## src/rtl/dem_pop_decim.sv

```systemverilog
// Popcount decoder and integrate-and-dump decimator for the dual-channel DEM
// unit-element vectors, delivering paired L/R sums over a valid/ready port.
module dem_pop_decim #(
    parameter int DECIM = 64,
    parameter int ACC_W = 11
) (
    input  logic                    mclk512,
    input  logic                    reset,
    input  logic [1:0]              dem_count,
    input  logic [15:0]             dem_out_l,
    input  logic [15:0]             dem_out_r,
    input  logic                    exchangeLR,
    input  logic                    dsm_clr,
    output logic signed [ACC_W-1:0] out_l,
    output logic signed [ACC_W-1:0] out_r,
    output logic                    out_valid,
    input  logic                    out_ready,
    output logic                    overrun,
    output logic [15:0]             stat_frames
);

    localparam int            K_W    = (DECIM > 1) ? $clog2(DECIM) : 1;
    localparam logic [K_W-1:0] K_LAST = K_W'(DECIM - 1);

    logic strobe;
    logic clear;

    assign strobe = (dem_count == 2'b01);
    assign clear  = reset | dsm_clr;

    // Unit-element count mapped onto the signed DSM level: 0 ones -> -8, 16 ones -> +8.
    function automatic logic signed [4:0] unit_level(input logic [15:0] vec);
        logic [4:0] ones;
        ones = '0;
        for (int i = 0; i < 16; i++) begin
            ones = ones + 5'(vec[i]);
        end
        return $signed(ones - 5'd8);
    endfunction

    // ------------------------------------------------------------------
    // E0: capture the vector pair on the frame strobe
    // ------------------------------------------------------------------
    logic        cap_vld;
    logic [15:0] cap_l;
    logic [15:0] cap_r;

    // NOTE: sequential state is written with non-blocking assignments so every
    // stage samples the previous stage's value from before this edge.
    always_ff @(posedge mclk512) begin
        if (clear) begin
            cap_vld <= 1'b0;
            cap_l   <= '0;
            cap_r   <= '0;
        end else begin
            cap_vld <= strobe;
            if (strobe) begin
                cap_l <= exchangeLR ? dem_out_r : dem_out_l;
                cap_r <= exchangeLR ? dem_out_l : dem_out_r;
            end
        end
    end

    // Frame statistics survive dsm_clr; only a full reset zeroes them.
    always_ff @(posedge mclk512) begin
        if (reset) begin
            stat_frames <= '0;
        end else if (strobe) begin
            stat_frames <= stat_frames + 16'd1;
        end
    end

    // ------------------------------------------------------------------
    // E1: decode each vector to a signed level
    // ------------------------------------------------------------------
    logic              lvl_vld;
    logic signed [4:0] lvl_l;
    logic signed [4:0] lvl_r;

    always_ff @(posedge mclk512) begin
        if (clear) begin
            lvl_vld <= 1'b0;
            lvl_l   <= '0;
            lvl_r   <= '0;
        end else begin
            lvl_vld <= cap_vld;
            if (cap_vld) begin
                lvl_l <= unit_level(cap_l);
                lvl_r <= unit_level(cap_r);
            end
        end
    end

    // ------------------------------------------------------------------
    // E2: integrate, and dump at the last frame of the window
    // ------------------------------------------------------------------
    logic signed [ACC_W-1:0] acc_l;
    logic signed [ACC_W-1:0] acc_r;
    logic        [K_W-1:0]   k;
    logic signed [ACC_W-1:0] sum_l;
    logic signed [ACC_W-1:0] sum_r;
    logic                    dump;

    assign sum_l = acc_l + {{(ACC_W-5){lvl_l[4]}}, lvl_l};
    assign sum_r = acc_r + {{(ACC_W-5){lvl_r[4]}}, lvl_r};
    assign dump  = lvl_vld && (k == K_LAST);

    always_ff @(posedge mclk512) begin
        if (clear) begin
            acc_l <= '0;
            acc_r <= '0;
            k     <= '0;
        end else if (lvl_vld) begin
            if (dump) begin
                acc_l <= '0;
                acc_r <= '0;
                k     <= '0;
            end else begin
                acc_l <= sum_l;
                acc_r <= sum_r;
                k     <= k + K_W'(1);
            end
        end
    end

    // ------------------------------------------------------------------
    // Output holding register with valid/ready handshake
    // ------------------------------------------------------------------
    logic load;
    logic lost;

    // NOTE: every signal driven from always_comb gets a default first, so no
    // path through the block can leave it unassigned and infer a latch.
    always_comb begin
        load = 1'b0;
        lost = 1'b0;
        if (dump) begin
            if (out_valid && !out_ready) begin
                lost = 1'b1;
            end else begin
                load = 1'b1;
            end
        end
    end

    always_ff @(posedge mclk512) begin
        if (clear) begin
            out_l     <= '0;
            out_r     <= '0;
            out_valid <= 1'b0;
            overrun   <= 1'b0;
        end else begin
            if (load) begin
                out_l     <= sum_l;
                out_r     <= sum_r;
                out_valid <= 1'b1;
            end else if (out_valid && out_ready) begin
                out_valid <= 1'b0;
            end
            if (lost) begin
                overrun <= 1'b1;
            end
        end
    end

endmodule

```

## config.mk

```make
export PLATFORM = asap7
export DESIGN_NAME = dem_pop_decim
export DESIGN_NICKNAME = d
export VERILOG_FILES = /design/src/rtl/dem_pop_decim.sv
export SDC_FILE = /design/constraint.sdc
export NUM_CORES = 1
export LEC_CHECK = 0
export BUFFER_PORTS_ARGS = -buffer_cell BUFx4_ASAP7_75t_R
export CORE_AREA = 1 1 17.9 18.1
export CORNER = BC
export CTS_BUF_LIST = BUFx2_ASAP7_75t_R
export DETAILED_ROUTE_END_ITERATION = 10
export DIE_AREA = 0 0 18.9 19.1
export GPL_ROUTABILITY_DRIVEN = 0
export PLACE_DENSITY_LB_ADDON = 0.2
export SYNTH_ARGS = -nofsm -noshare
export SYNTH_HDL_FRONTEND = slang
export SYNTH_SLANG_ARGS = --single-unit
```

## constraint.sdc

```tcl
# times in ps, capacitances in fF
create_clock -name mclk512 -period 510 [get_ports mclk512]
set_clock_uncertainty 15 [all_clocks]
set_input_delay 102 -clock mclk512 [delete_from_list [all_inputs] [get_ports mclk512]]
set_output_delay 102 -clock mclk512 [all_outputs]
set_load 3 [all_outputs]
```

### After elaboration in Yosys (flattened, before gate mapping)

Cells that the tools add are included.

* register bits after elaboration: 112

* $add $sub $neg: 36
* multiplexer cells: 11
* reduce and logical (&&, ||, !) cells: 5
* bitwise operators: 1
* equality and inequality tests: 2

Operators by type and width (count)
* $add A5 B1 Y5: 22
* $mux W16: 2
* $add A11 B11 Y11: 2
* $mux W11: 2
* $add A16 B1 Y16 const B: 1
* $add A4 B1 Y5: 2
* $sub A5 B4 Y5 const B: 2
* $add A3 B1 Y4: 2
* $add A2 B1 Y3: 2
* $add A6 B1 Y6 const B: 1
* $eq A6 B6 Y1 const B: 1
* $mux W1: 6
* $mux W6: 1
* $add A1 B1 Y2: 2
* $logic_and A1 B1 Y1: 3
* $eq A2 B1 Y1 const B: 1
* $reduce_bool A2 Y1: 1
* $logic_not A1 Y1: 1
* $or A1 B1 Y1: 1

### Longest topological paths before layout

Gate-level depths: netlist of the first run.

* word-level depth: 16
* depth in mapped cells: 14
* mapped depth without buffers: 14

### Worst setup path before layout of the first run

Ideal clock, no wire load.

* path type: register to register
* start point: register cap_r[1]
* end point: register lvl_r[2]
* slack: 113.2 ps
* cell stages (with the launch flop): 13
* arrival: 366.6 ps
* cells stage by stage: DFFHQNx1 -> INVx1 -> FAx1 -> FAx1 -> INVx1 -> FAx1 -> INVx1 -> FAx1 -> NAND2x1 -> FAx1 -> XNOR2x2 -> XNOR2x2 -> OA211x2

* longest elaborated chain between the ends: 16

RTL lines
* start: declaration: RTL line 46 `logic [15:0] cap_r;`
* start signal: assignment: RTL line 59 `cap_r <= exchangeLR ? dem_out_l : dem_out_r;`
* $add A1 B1 Y2: RTL line 36 `ones = ones + 5'(vec[i]);`
* $add A2 B1 Y3: RTL line 36
* $add A3 B1 Y4: RTL line 36
* $add A4 B1 Y5: RTL line 36
* $add A5 B1 Y5 (11 in series): RTL line 36
* $sub A5 B4 Y5: RTL line 38 `return $signed(ones - 5'd8);`
* end signal: assignment: RTL line 89 `lvl_r <= unit_level(cap_r);`
* end: declaration: RTL line 78 `logic signed [4:0] lvl_r;`

No other way between the ends.
A chain may end at the register's enable or synchronous reset.

### Worst setup path in the final report of the first run

* start point: register cap_r[0]
* end point: register lvl_r[2]

The elaborated chain is that of the path after synthesis.

==> impl_results.md, run 1 <==
* Status: completed
* Post-cts sizing count at 0
* DR WL M4 at 90 um
* Remaining antenna violation count at 0
* Maximum fanout along the worst path at 4
* Fin crit period at 415.7 ps
* DRC Markers at 0
* M2 WL at 778 um
* Cell Area, Synth at 92.35 um2
* Pre-CTS WS at 95.06 ps
* DP HPWL at 1.257 mm
* Final wirelength at 1.720 mm
* Hold Path Sink: overrun$_SDFFE_PP0P_
* DR top layer: M5
* Cell Rows at 63
* First-pass GRT wire length at 2.774 mm
* Crit start category: register
* Required @ worst endpoint at 539 ps
* Power per cell area at 5616 nW/um2
* ANT cells at 0
* Final Hold Viols at 0
* Full die area at 361.0 um2
* Slew Limit Fails at 0
* Fraction of layout cells with a size suffix above 1 at 40.36%
* Most frequent cells in the layout: 112 x DFFHQNx1, 106 x INVx1, 78 x BUFx4
* Post-synthesis adder-cell area fraction at 6.647%
* RR Startpoint: cap_r[0]$_SDFFE_PP0P_
* Total negative slack at 0 ps
* Nets at 845
* Worst stage delay on the critical path at 59 ps
* Number of synthesized register bits at 112
* Simple logic cell fraction of the synthesized area at 22.09%
* Setup Crit Path Kind: reg2reg
* Fin worst setup slack at 94.30 ps
* Min Hold Slack at 24.55 ps
* Syn_nets at 798
* Worst slew pin tran at 171.8 ps
* Reg2Reg Depth at 12
* I/O pins at 79
* Synth warn at 1
* Area delta synth->final at 10.47%
* Avg WL per Cell at 1.882 um
* Vias in the first global route at 5588
* Die W at 18.90 um
* Crit-path most repeated cell: FAx1
* Hold depth at 1
* Clock-pin transition on the worst setup and hold timing paths at 40 ps
* Initial DRT Pass Iterations at 3
* Crit. End Element: register
* Largest family of logic cells by synthesized area: simple AND/OR/NAND/NOR gates
* Peak supply drop at 1.126 mV
* Crit path DAT at 445 ps
* Crit Reg-Reg Endpoint: lvl_r[2]$_SDFFE_PP0P_
* Hold Startpoint: overrun$_SDFFE_PP0P_
* Post-synth ARST share at 0%
* H-tree Lvls at 3
* Post-synthesis compound-gate area fraction at 20.19%
* Tot GR Track Use at 5.893%
* Power, Total at 0.5730 mW
* Syn Inst Count at 736
* Vias per std cell at 6.589
* R2R setup slack at 94 ps
* Unique masters post-synth at 39
* HP Class: reg2reg
* Gr ovfl total at 0
* Clk sinks at 112
* Num CTS Buffers at 9
* Largest net degree at the start of global routing at 68
* Hold-fix buffers at CTS at 0
* Port bufs at 78
* Max-cap viol count at 0
* Critical path cell sequence: INVx1 -> FAx1 -> FAx1 -> INVx1 -> FAx1 -> INVx1 -> FAx1 -> NAND2x1 -> FAx1 -> XNOR2x2 -> XNOR2x2 -> OA211x2
* Starting Density at 32.22%
* Register area share after synthesis at 35.36%
* Clk buf depth at 2
* Part of the cycle the worst path needs at 81.51%
* Max stage delay cell, worst path: FAx1
* Post-synthesis xor/xnor area fraction at 6.978%
* Core area at 286.6 um2
* Commonest non-fill, non-tap cell in the layout: DFFHQNx1
* Starting DRT DRC Count at 166
* Setup Buffers After CTS at 0
* RSZ-0062 raised after global routing: no
* Syn_area_per_cell at 0.1255 um2
* LEAKAGE at 69.47 nW
* Max Clk Rate at 2406 MHz
* CTS tree: done
* Via count at 6022
* Main synth FF type: DFFHQNx1
* WL M3 at 808 um
* Clock latency on the worst-skew pair at 57 ps
* Chip height at 19.10 um
* Endpoints failing setup at 0
* Rel. slew slack at 46.32%
* CTS root buf: BUFx2
critical path: cells and delay by family, from the launching register on:
family                   cells  cell delay, ps
XOR/XNOR                     2              51
AND/OR/NAND/NOR              1              21
buffers and inverters        3              39
AO/OA/AOI/OAI                1              18
adder cells (fa/ha/maj)      5             218
flip-flops                   1              42
per-layer routing:
layer | track usage, % | up-vias
M1 | - | 2477
M2 | 14.03 | 3318
M3 | 11.41 | 182
M4 | 1.817 | 45
M5 | 1.501 | 0
M6 | 0 | 0
M7 | 0 | -
cell families (layout without fill, tap and decap cells):
kind of cell             Yosys count  in the layout
AND/OR/NAND/NOR                  225            225
AO/OA/AOI/OAI                    174            174
buffers and inverters            151            203
flip-flops                       112            112
XOR/XNOR                          40             40
adder cells (fa/ha/maj)           34             34
cell type report:
type | instances | area, um2
clock buffers | 9 | 0.6561
clock inverters | 7 | 0.5103
fillers | 1396 | 184.6
inverters | 107 | 4.695
multi-input cells | 473 | 51.69
flip-flops and latches | 112 | 32.66
well taps | 126 | 3.674
repair buffers | 80 | 8.136
worst max-delay path by stage:
| stage | startpoint | to | slack, ps | cells after the start |
|---|---|---|---|---|
| 5_1_grt | cap_l[1]$_SDFFE_PP0P_ | lvl_l[2]$_SDFFE_PP0P_ | 77 | 14 |
| 3_5_place_dp | cap_r[1]$_SDFFE_PP0P_ | lvl_r[2]$_SDFFE_PP0P_ | 95 | 12 |
| 6_report | cap_r[0]$_SDFFE_PP0P_ | lvl_r[2]$_SDFFE_PP0P_ | 94 | 12 |
| 2_1_floorplan | cap_r[1]$_SDFFE_PP0P_ | lvl_r[2]$_SDFFE_PP0P_ | 113 | 12 |
| 3_3_place_gp | cap_r[1]$_SDFFE_PP0P_ | lvl_r[2]$_SDFFE_PP0P_ | 100 | 12 |
| 4_1_cts | cap_r[0]$_SDFFE_PP0P_ | lvl_r[2]$_SDFFE_PP0P_ | 93 | 12 |
state kept, by name, summed over array words and instances (netlist names):
| signal | count |
|---|---|
| cap_vld | 1 |
| cap_r | 16 |
| lvl_r | 5 |
| cap_l | 16 |
| out_r | 11 |
| stat_frames | 16 |
| out_l | 11 |
| lvl_vld | 1 |
| lvl_l | 5 |
| k | 6 |
| out_valid | 1 |
| overrun | 1 |
| acc_l | 11 |
| acc_r | 11 |
synth_stat cells (2+ instances only):
| library cell | count | area, um2 |
|---|---|---|
| AND2x2 | 55 | 4.811 |
| INVx1 | 106 | 4.636 |
| AND2x4 | 2 | 0.2916 |
| MAJx2 | 11 | 1.443 |
| AOI21x1 | 3 | 0.3499 |
| OA211x2 | 52 | 6.065 |
| AO22x1 | 4 | 0.5249 |
| OR3x1 | 17 | 1.487 |
| AND5x1 | 4 | 0.4666 |
| OR2x2 | 19 | 1.662 |
| AO221x1 | 2 | 0.2916 |
| NOR2x1 | 22 | 1.925 |
| XNOR2x2 | 26 | 4.170 |
| AO31x2 | 2 | 0.4666 |
| AO21x1 | 57 | 4.986 |
| OR5x1 | 3 | 0.3499 |
| BUFx3 | 3 | 0.2624 |
| BUFx2 | 39 | 2.843 |
| OR4x1 | 8 | 0.8165 |
| NAND2x1 | 48 | 4.199 |
| DFFHQNx1 | 112 | 32.66 |
| XNOR2x1 | 2 | 0.3499 |
| AO32x1 | 6 | 0.6998 |
| OA21x2 | 38 | 3.878 |
| OAI21x1 | 6 | 0.6998 |
| AND3x1 | 36 | 3.149 |
| FAx1 | 23 | 4.695 |
| AND4x1 | 8 | 0.8165 |
| XOR2x2 | 12 | 1.925 |
metrics by stage:
step | instance area (um2) | utilization (%) | std cells
6_report | 102.0 | 35.60 | 914
3_3_place_gp | 100.9 | 35.19 | 898
3_5_place_dp | 100.9 | 35.19 | 898
4_1_cts | 102.0 | 35.60 | 914
2_1_floorplan | 92.35 | - | 736
5_1_grt | 102.0 | 35.60 | 914
power by group:
group | internal, mW | switching [mW] | leakage [nW]
Clock | 0.0318 | 0.116 | 0.734
Sequential | 0.335 | 0.00412 | 18.4
Combinational | 0.0438 | 0.0427 | 50.3
(Power assumes the default switching activity.)
==> run 2: changes to the inputs <==
Settings changed: ABC_AREA from default to 1, CORE_AREA 1 1 17.9 18.1 to 1 1 18.4 18.6, DIE_AREA 0 0 18.9 19.1 to 0 0 19.4 19.6.
Clock period 510 ps to 390 ps, I/O delays scaled along.
==> run 2 against run 1 <==
Against the previous run: sequential share of layout area decreased by 2.5 points; core utilization grew 1.4 points; worst setup slack worse by 82 ps; clock-buffer cell count unchanged; sequential power rose by 31%; largest cell class unchanged; non-clock buffer count is 18 higher; clock power up 54%; die area up 5.3%; critical endpoint is now lvl_r[4]$_SDFFE_PP0P_; critical path depth up 1; cell area is 8.6% higher; critical path type unchanged.
==> impl_results.md, run 2 <==
* Most frequent cells in the layout: 170 x INVx1, 112 x DFFHQNx1, 78 x BUFx4
* Hold-fix buffers at CTS at 0
* Yosys top cell by area: DFFHQNx1
* Filler Cell Count at 1466
* Final core occ at 36.99%
* Unique masters post-synth at 36
* Max Clk Rate at 2649 MHz
* Final wirelength at 1.717 mm
* HP Class: in2reg
* Syn Inst Count at 787
* Starting Density at 32.65%
* I/O pins at 79
* Clk buf depth at 2
* Register area share after synthesis at 33.39%
* Die W at 19.40 um
* Slew Limit Fails at 0
* Crit start category: register
* Port bufs at 78
* Rel. slew slack at 52.85%
* Crit path DAT at 408 ps
* Power, Total at 0.7994 mW
* Worst stage delay on the critical path at 49 ps
* Via count at 6045
* Crit-path most repeated cell: FAx1
* Area delta synth->final at 13.28%
* Clock latency on the worst-skew pair at 57 ps
* Power per cell area at 7216 nW/um2
* Remaining antenna violation count at 0
* LEAKAGE at 70.93 nW
* RSZ-0062 raised after global routing: yes
* Buf/Inv on CP at 4
* ANT cells at 0
* Synth warn at 1
* Main synth FF type: DFFHQNx1
* Nets at 922
* Gr ovfl total at 0
* DP HPWL at 1.295 mm
* Vias in the first global route at 5771
* First-pass GRT wire length at 2.845 mm
* DR top layer: M5
* Number of synthesized register bits at 112
* DRC Markers at 0
* Num CTS Buffers at 9
* Fraction of synthesized cell area taken by the top area cell type at 33.39%
* Top-count cell post-synth: INVx1
* DR WL M4 at 117 um
* Maximum fanout along the worst path at 2
* Chip height at 19.60 um
* Avg WL per Cell at 1.729 um
* Tot GR Track Use at 5.716%
* Required @ worst endpoint at 421 ps
* Largest net degree at the start of global routing at 65
* H-tree Lvls at 3
* Vias per std cell at 6.088
* Crit. End Element: register
* Full die area at 380.2 um2
* Cell Rows at 64
* Peak supply drop at 1.824 mV
* Core area at 299.5 um2
* Starting DRT DRC Count at 119
* Cell Area, Synth at 97.80 um2
* Max-cap viol count at 0
* M2 WL at 804 um
* Initial DRT Pass Iterations at 3
* Worst path top cell family by delay: adder cells
* Max stage delay cell, worst path: FAx1
* Most common library cells after synthesis: 172 x INVx1, 112 x DFFHQNx1, 63 x NAND2x1
* Part of the cycle the worst path needs at 96.79%
* Final Hold Viols at 0
* Clk sinks at 112
* CTS root buf: BUFx2
* Worst slew pin tran at 150.9 ps
* Post-synth ARST share at 0%
* Fraction of layout cells with a size suffix above 1 at 34.91%
* Endpoints failing setup at 0
* Syn_area_per_cell at 0.1243 um2
* Commonest non-fill, non-tap cell in the layout: INVx1
* Largest registers: cap_l x16, cap_r x16, stat_frames x16
* Syn_nets at 849
* WL M3 at 766 um
* Fin crit period at 377.5 ps
* Critical path cell sequence: INVx1 -> FAx1 -> FAx1 -> INVx1 -> FAx1 -> INVx1 -> FAx1 -> BUFx3 -> NAND2x2 -> MAJx2 -> MAJx2 -> AO21x1 -> OA211x2
* CTS tree: done
* Clock-pin transition on the worst setup and hold timing paths at 50 ps
* Status: completed
* Top post-synthesis cells by area: DFFHQNx1 33%, INVx1 7.7%, OA21x2 6.1%
* Setup Crit Path Kind: reg2reg
[run 2: cell count changes in the layout (fill, tap and decap cells not counted), sizes merged, moves of 19 or more]
cell / before / now
AND2: 57 / 31
AND3: 36 / 17
XOR2: 12 / 34
AOI21: 3 / 29
AO21: 57 / 28
OA21: 38 / 58
NOR2: 22 / 46
AOI211: 1 / 32
XNOR2: 28 / 3
INV: 114 / 182
[run 2: final timing paths]
path	from	end	slack, ps	cells past startpoint
hold / removal	reset	stat_frames[11]$_SDFFE_PP0P_	20	2
setup reg to reg	cap_r[13]$_SDFFE_PP0P_	lvl_r[4]$_SDFFE_PP0P_	13	13
setup / recovery	cap_r[13]$_SDFFE_PP0P_	lvl_r[4]$_SDFFE_PP0P_	13	13
hold reg to reg	cap_l[0]$_SDFFE_PP0P_	cap_l[0]$_SDFFE_PP0P_	27	1
[run 2: worst register-to-register path: stages, from the launching register on]
cell,delay (ps)
DFFHQNx1,45
INVx1,13
FAx1,49
FAx1,46
INVx1,16
FAx1,39
INVx1,14
FAx1,30
BUFx3,19
NAND2x2,10
MAJx2,19
MAJx2,18
AO21x1,16
OA211x2,20
[run 2: layout make-up]
| cell class | count | area [um2] | share of cell area (%) |
|---|---|---|---|
| clock inverter | 7 | 1.502 | 1.355 |
| tap | 128 | 3.732 | 3.369 |
| inverter | 178 | 7.946 | 7.172 |
| multi-input combinational | 461 | 54.35 | 49.06 |
| timing repair buffer | 98 | 9.944 | 8.975 |
| sequential | 112 | 32.66 | 29.48 |
| clock buffer | 9 | 0.6561 | 0.5922 |
[run 2: what timing repair did]
| item | 4_1_cts | 5_1_grt |
|---|---|---|
| hold endpoints to repair | 0 | 0 |
| endpoints found under the setup margin | 6 | 7 |
| resized for setup | 0 | 4 |
| setup buffers | 2 | 9 |
| pin swaps | 4 | 10 |
[run 2: routing by layer]
metal | vias up | GRT usage [%]
M4 | 30 | 2.191
M5 | 0 | 1.113
M6 | 0 | 0
M1 | 2600 | -
M7 | - | 0
M2 | 3270 | 14.20
M3 | 145 | 10.43
[run 2: cells by family (layout without fill, tap and decap cells)]
family | after synthesis | count (layout) | share of synthesized area, %
AOI/OAI and AO/OA | 223 | 223 | 27.19
xor gates and xnor gates | 37 | 37 | 6.067
DFF | 112 | 112 | 33.39
adders and majority gates | 27 | 27 | 5.337
and+or+nand+nor | 174 | 174 | 16.86
buffers and inverters | 214 | 292 | 11.15
[run 2: power by group]
part           internal, mW  total [mW]  switching [mW]
sequential            0.439       0.445         0.00590
clock                0.0547       0.227           0.172
combinational        0.0617       0.127          0.0657
total                 0.556       0.799           0.244
[run 2: metrics by stage]
step	cells	area, um2	setup TNS, ps	setup WS [ps]	hold slack (ps)
after CTS	984	109.9	0	1.115	17.30
final	993	110.8	0	12.54	19.83
after floorplan	787	97.80	0	7.335	24.04
after global placement	966	107.5	0	0.8467	25.33
after global routing	993	110.8	-6.573	-3.385	15.00
after detailed placement	966	107.5	-20.10	-7.714	25.06
==> run 3: changes to the inputs <==
Clock period 390 ps to 450 ps, I/O delays scaled along.
==> run 3 against run 2 <==
Against the previous run: sequential power is 13% lower; combinational power is 24% lower; first-iteration DRC count is 30% lower; die area stayed put; power is 14% lower; global-route usage is 0.12 points higher; core utilization is 0.52 points lower; register-to-register slack better by 30 ps; cell count is 1.4% lower; critical path depth is 1 lower; worst setup slack better by 30 ps; worst hold slack better by 7.3 ps; critical endpoint unchanged.
==> impl_results.md, run 3 (synthesis gave the netlist of run 2 again) <==
* Hold Path Sink: cap_l[0]$_SDFFE_PP0P_
* Largest net degree at the start of global routing at 65
* Hold depth at 1
* Clk buf depth at 2
* Clock-pin transition on the worst setup and hold timing paths at 45 ps
* Crit. End Element: register
* Vias in the first global route at 5896
* Most frequent cells in the layout: 172 x INVx1, 112 x DFFHQNx1, 78 x BUFx4
* Required @ worst endpoint at 480 ps
* Rel. slew slack at 50.79%
* Final core occ at 36.47%
* Vias per std cell at 6.230
* Sequential power share at 56.4%
* Core area at 299.5 um2
* LEAKAGE at 69.07 nW
* Fin crit period at 407.7 ps
* Crit path DAT at 438 ps
* Fin worst setup slack at 42.31 ps
* RSZ-0062 raised after global routing: no
* Power per cell area at 6267 nW/um2
* Max Clk Rate at 2453 MHz
* Starting Density at 32.65%
* Hold-fix buffers at CTS at 0
* Largest registers: cap_l x16, cap_r x16, stat_frames x16
* Total negative slack at 0 ps
* Setup Crit Path Kind: reg2reg
* Crit start category: register
* DR WL M4 at 113 um
* Peak supply drop at 1.780 mV
* First-pass GRT wire length at 2.914 mm
* CTS root buf: BUFx2
* Cell Rows at 64
* Chip height at 19.60 um
* Endpoints failing setup at 0
* P_int at 0.4727 mW
* RR Startpoint: cap_r[0]$_SDFFE_PP0P_
* Worst slew pin tran at 157.5 ps
* DP HPWL at 1.307 mm
* Reg2Reg Depth at 12
* Area after DPL at 107.1 um2
* Final Hold Viols at 0
* Area delta synth->final at 11.69%
* Hold Startpoint: cap_l[0]$_SDFFE_PP0P_
* Post-route cell area at 109.2 um2
* H-tree Lvls at 3
* Placed cell count at 963
* Remaining antenna violation count at 0
* Starting DRT DRC Count at 83
* Switching share of total power at 30.95%
* I/O pins at 79
* Nets at 908
* Commonest non-fill, non-tap cell in the layout: INVx1
* Die W at 19.40 um
* Post-cts sizing count at 0
* Fraction of layout cells with a size suffix above 1 at 33.37%
* Max-cap viol count at 0
* Tot GR Track Use at 5.837%
* Psw at 0.2119 mW
* Part of the cycle the worst path needs at 90.60%
* Final wirelength at 1.757 mm
* Maximum fanout along the worst path at 2
* Initial DRT Pass Iterations at 4
* Final Non-Filler Cells at 979
* Comb pwr share at 14.1%
* ANT cells at 0
* Slew Limit Fails at 0
* R2R setup slack at 42 ps
* Crit Reg-Reg Endpoint: lvl_r[4]$_SDFFE_PP0P_
* Port bufs at 78
* Power, Total at 0.6846 mW
* M2 WL at 833 um
* Gr ovfl total at 0
* Num CTS Buffers at 9
* Min Hold Slack at 27.17 ps
* WL M3 at 782 um
* Clk pwr share at 29.5%
* Avg WL per Cell at 1.795 um
* Setup Buffers After CTS at 0
* Clk sinks at 112
* Status: completed
* Pre-CTS WS at 46.36 ps
* Clock latency on the worst-skew pair at 59 ps
* Full die area at 380.2 um2
* DRC Markers at 0
* HP Class: reg2reg
* CTS tree: done
* Via count at 6099
-- run 3: changes by cell type in the layout (fill, tap and decap cells not counted), moves of 2 or more --
cell and delta:
NAND2x1 +2, INVx1 +2, BUFx3 -12, INVx6 +2
INVx2 -2, BUFx6f -2, NAND2x2 -2
-- run 3: final cells by class --
| type | count | area, um2 |
|---|---|---|
| Tap cell | 128 | 3.732 |
| Clock buffer | 9 | 0.6561 |
| Inverter | 178 | 7.917 |
| Fill cell | 1491 | 190.3 |
| Clock inverter | 7 | 1.429 |
| Multi-Input combinational cell | 461 | 54.24 |
| Sequential cell | 112 | 32.66 |
| Timing Repair Buffer | 84 | 8.602 |
-- run 3: metal layers --
metal | track usage (%) | vias up | part of all wire, %
M1 | - | 2572 | -
M2 | 14.17 | 3341 | 47
M3 | 10.97 | 161 | 45
M4 | 2.231 | 25 | 6.4
M5 | 1.081 | 0 | 1.6
M6 | 0 | 0 | 0
M7 | 0 | - | 0
-- run 3: power by group through the flow --
stage / clock network, mW / registers, mW / logic [mW]
2_1_floorplan: 0 / 0.398 / 0.0775
3_3_place_gp: 0 / 0.399 / 0.0977
3_5_place_dp: 0 / 0.399 / 0.0978
4_1_cts: 0.208 / 0.386 / 0.0978
5_1_grt: 0.218 / 0.388 / 0.102
6_report: 0.202 / 0.386 / 0.0966
-- run 3: worst max path at each step --
stage                           from  slack (ps)               endpoint
2_1_floorplan  cap_r[1]$_SDFFE_PP0P_          67  lvl_r[4]$_SDFFE_PP0P_
3_5_place_dp   cap_r[1]$_SDFFE_PP0P_          46  lvl_r[4]$_SDFFE_PP0P_
6_report       cap_r[0]$_SDFFE_PP0P_          42  lvl_r[4]$_SDFFE_PP0P_
3_3_place_gp   cap_r[1]$_SDFFE_PP0P_          54  lvl_r[4]$_SDFFE_PP0P_
4_1_cts        cap_r[0]$_SDFFE_PP0P_          41  lvl_r[3]$_SDFFE_PP0P_
5_1_grt        cap_r[3]$_SDFFE_PP0P_          28  lvl_r[3]$_SDFFE_PP0P_
-- run 3: critical path, cell delays in order, from the launching register on --
cell and delay [ps]:
DFFHQNx1 46, INVx1 14, FAx1 51, FAx1 53, INVx1 16, FAx1 38
INVx1 12, FAx1 49, NAND2x1 27, MAJx2 23, MAJx2 19, AO21x1 14
OA211x2 20
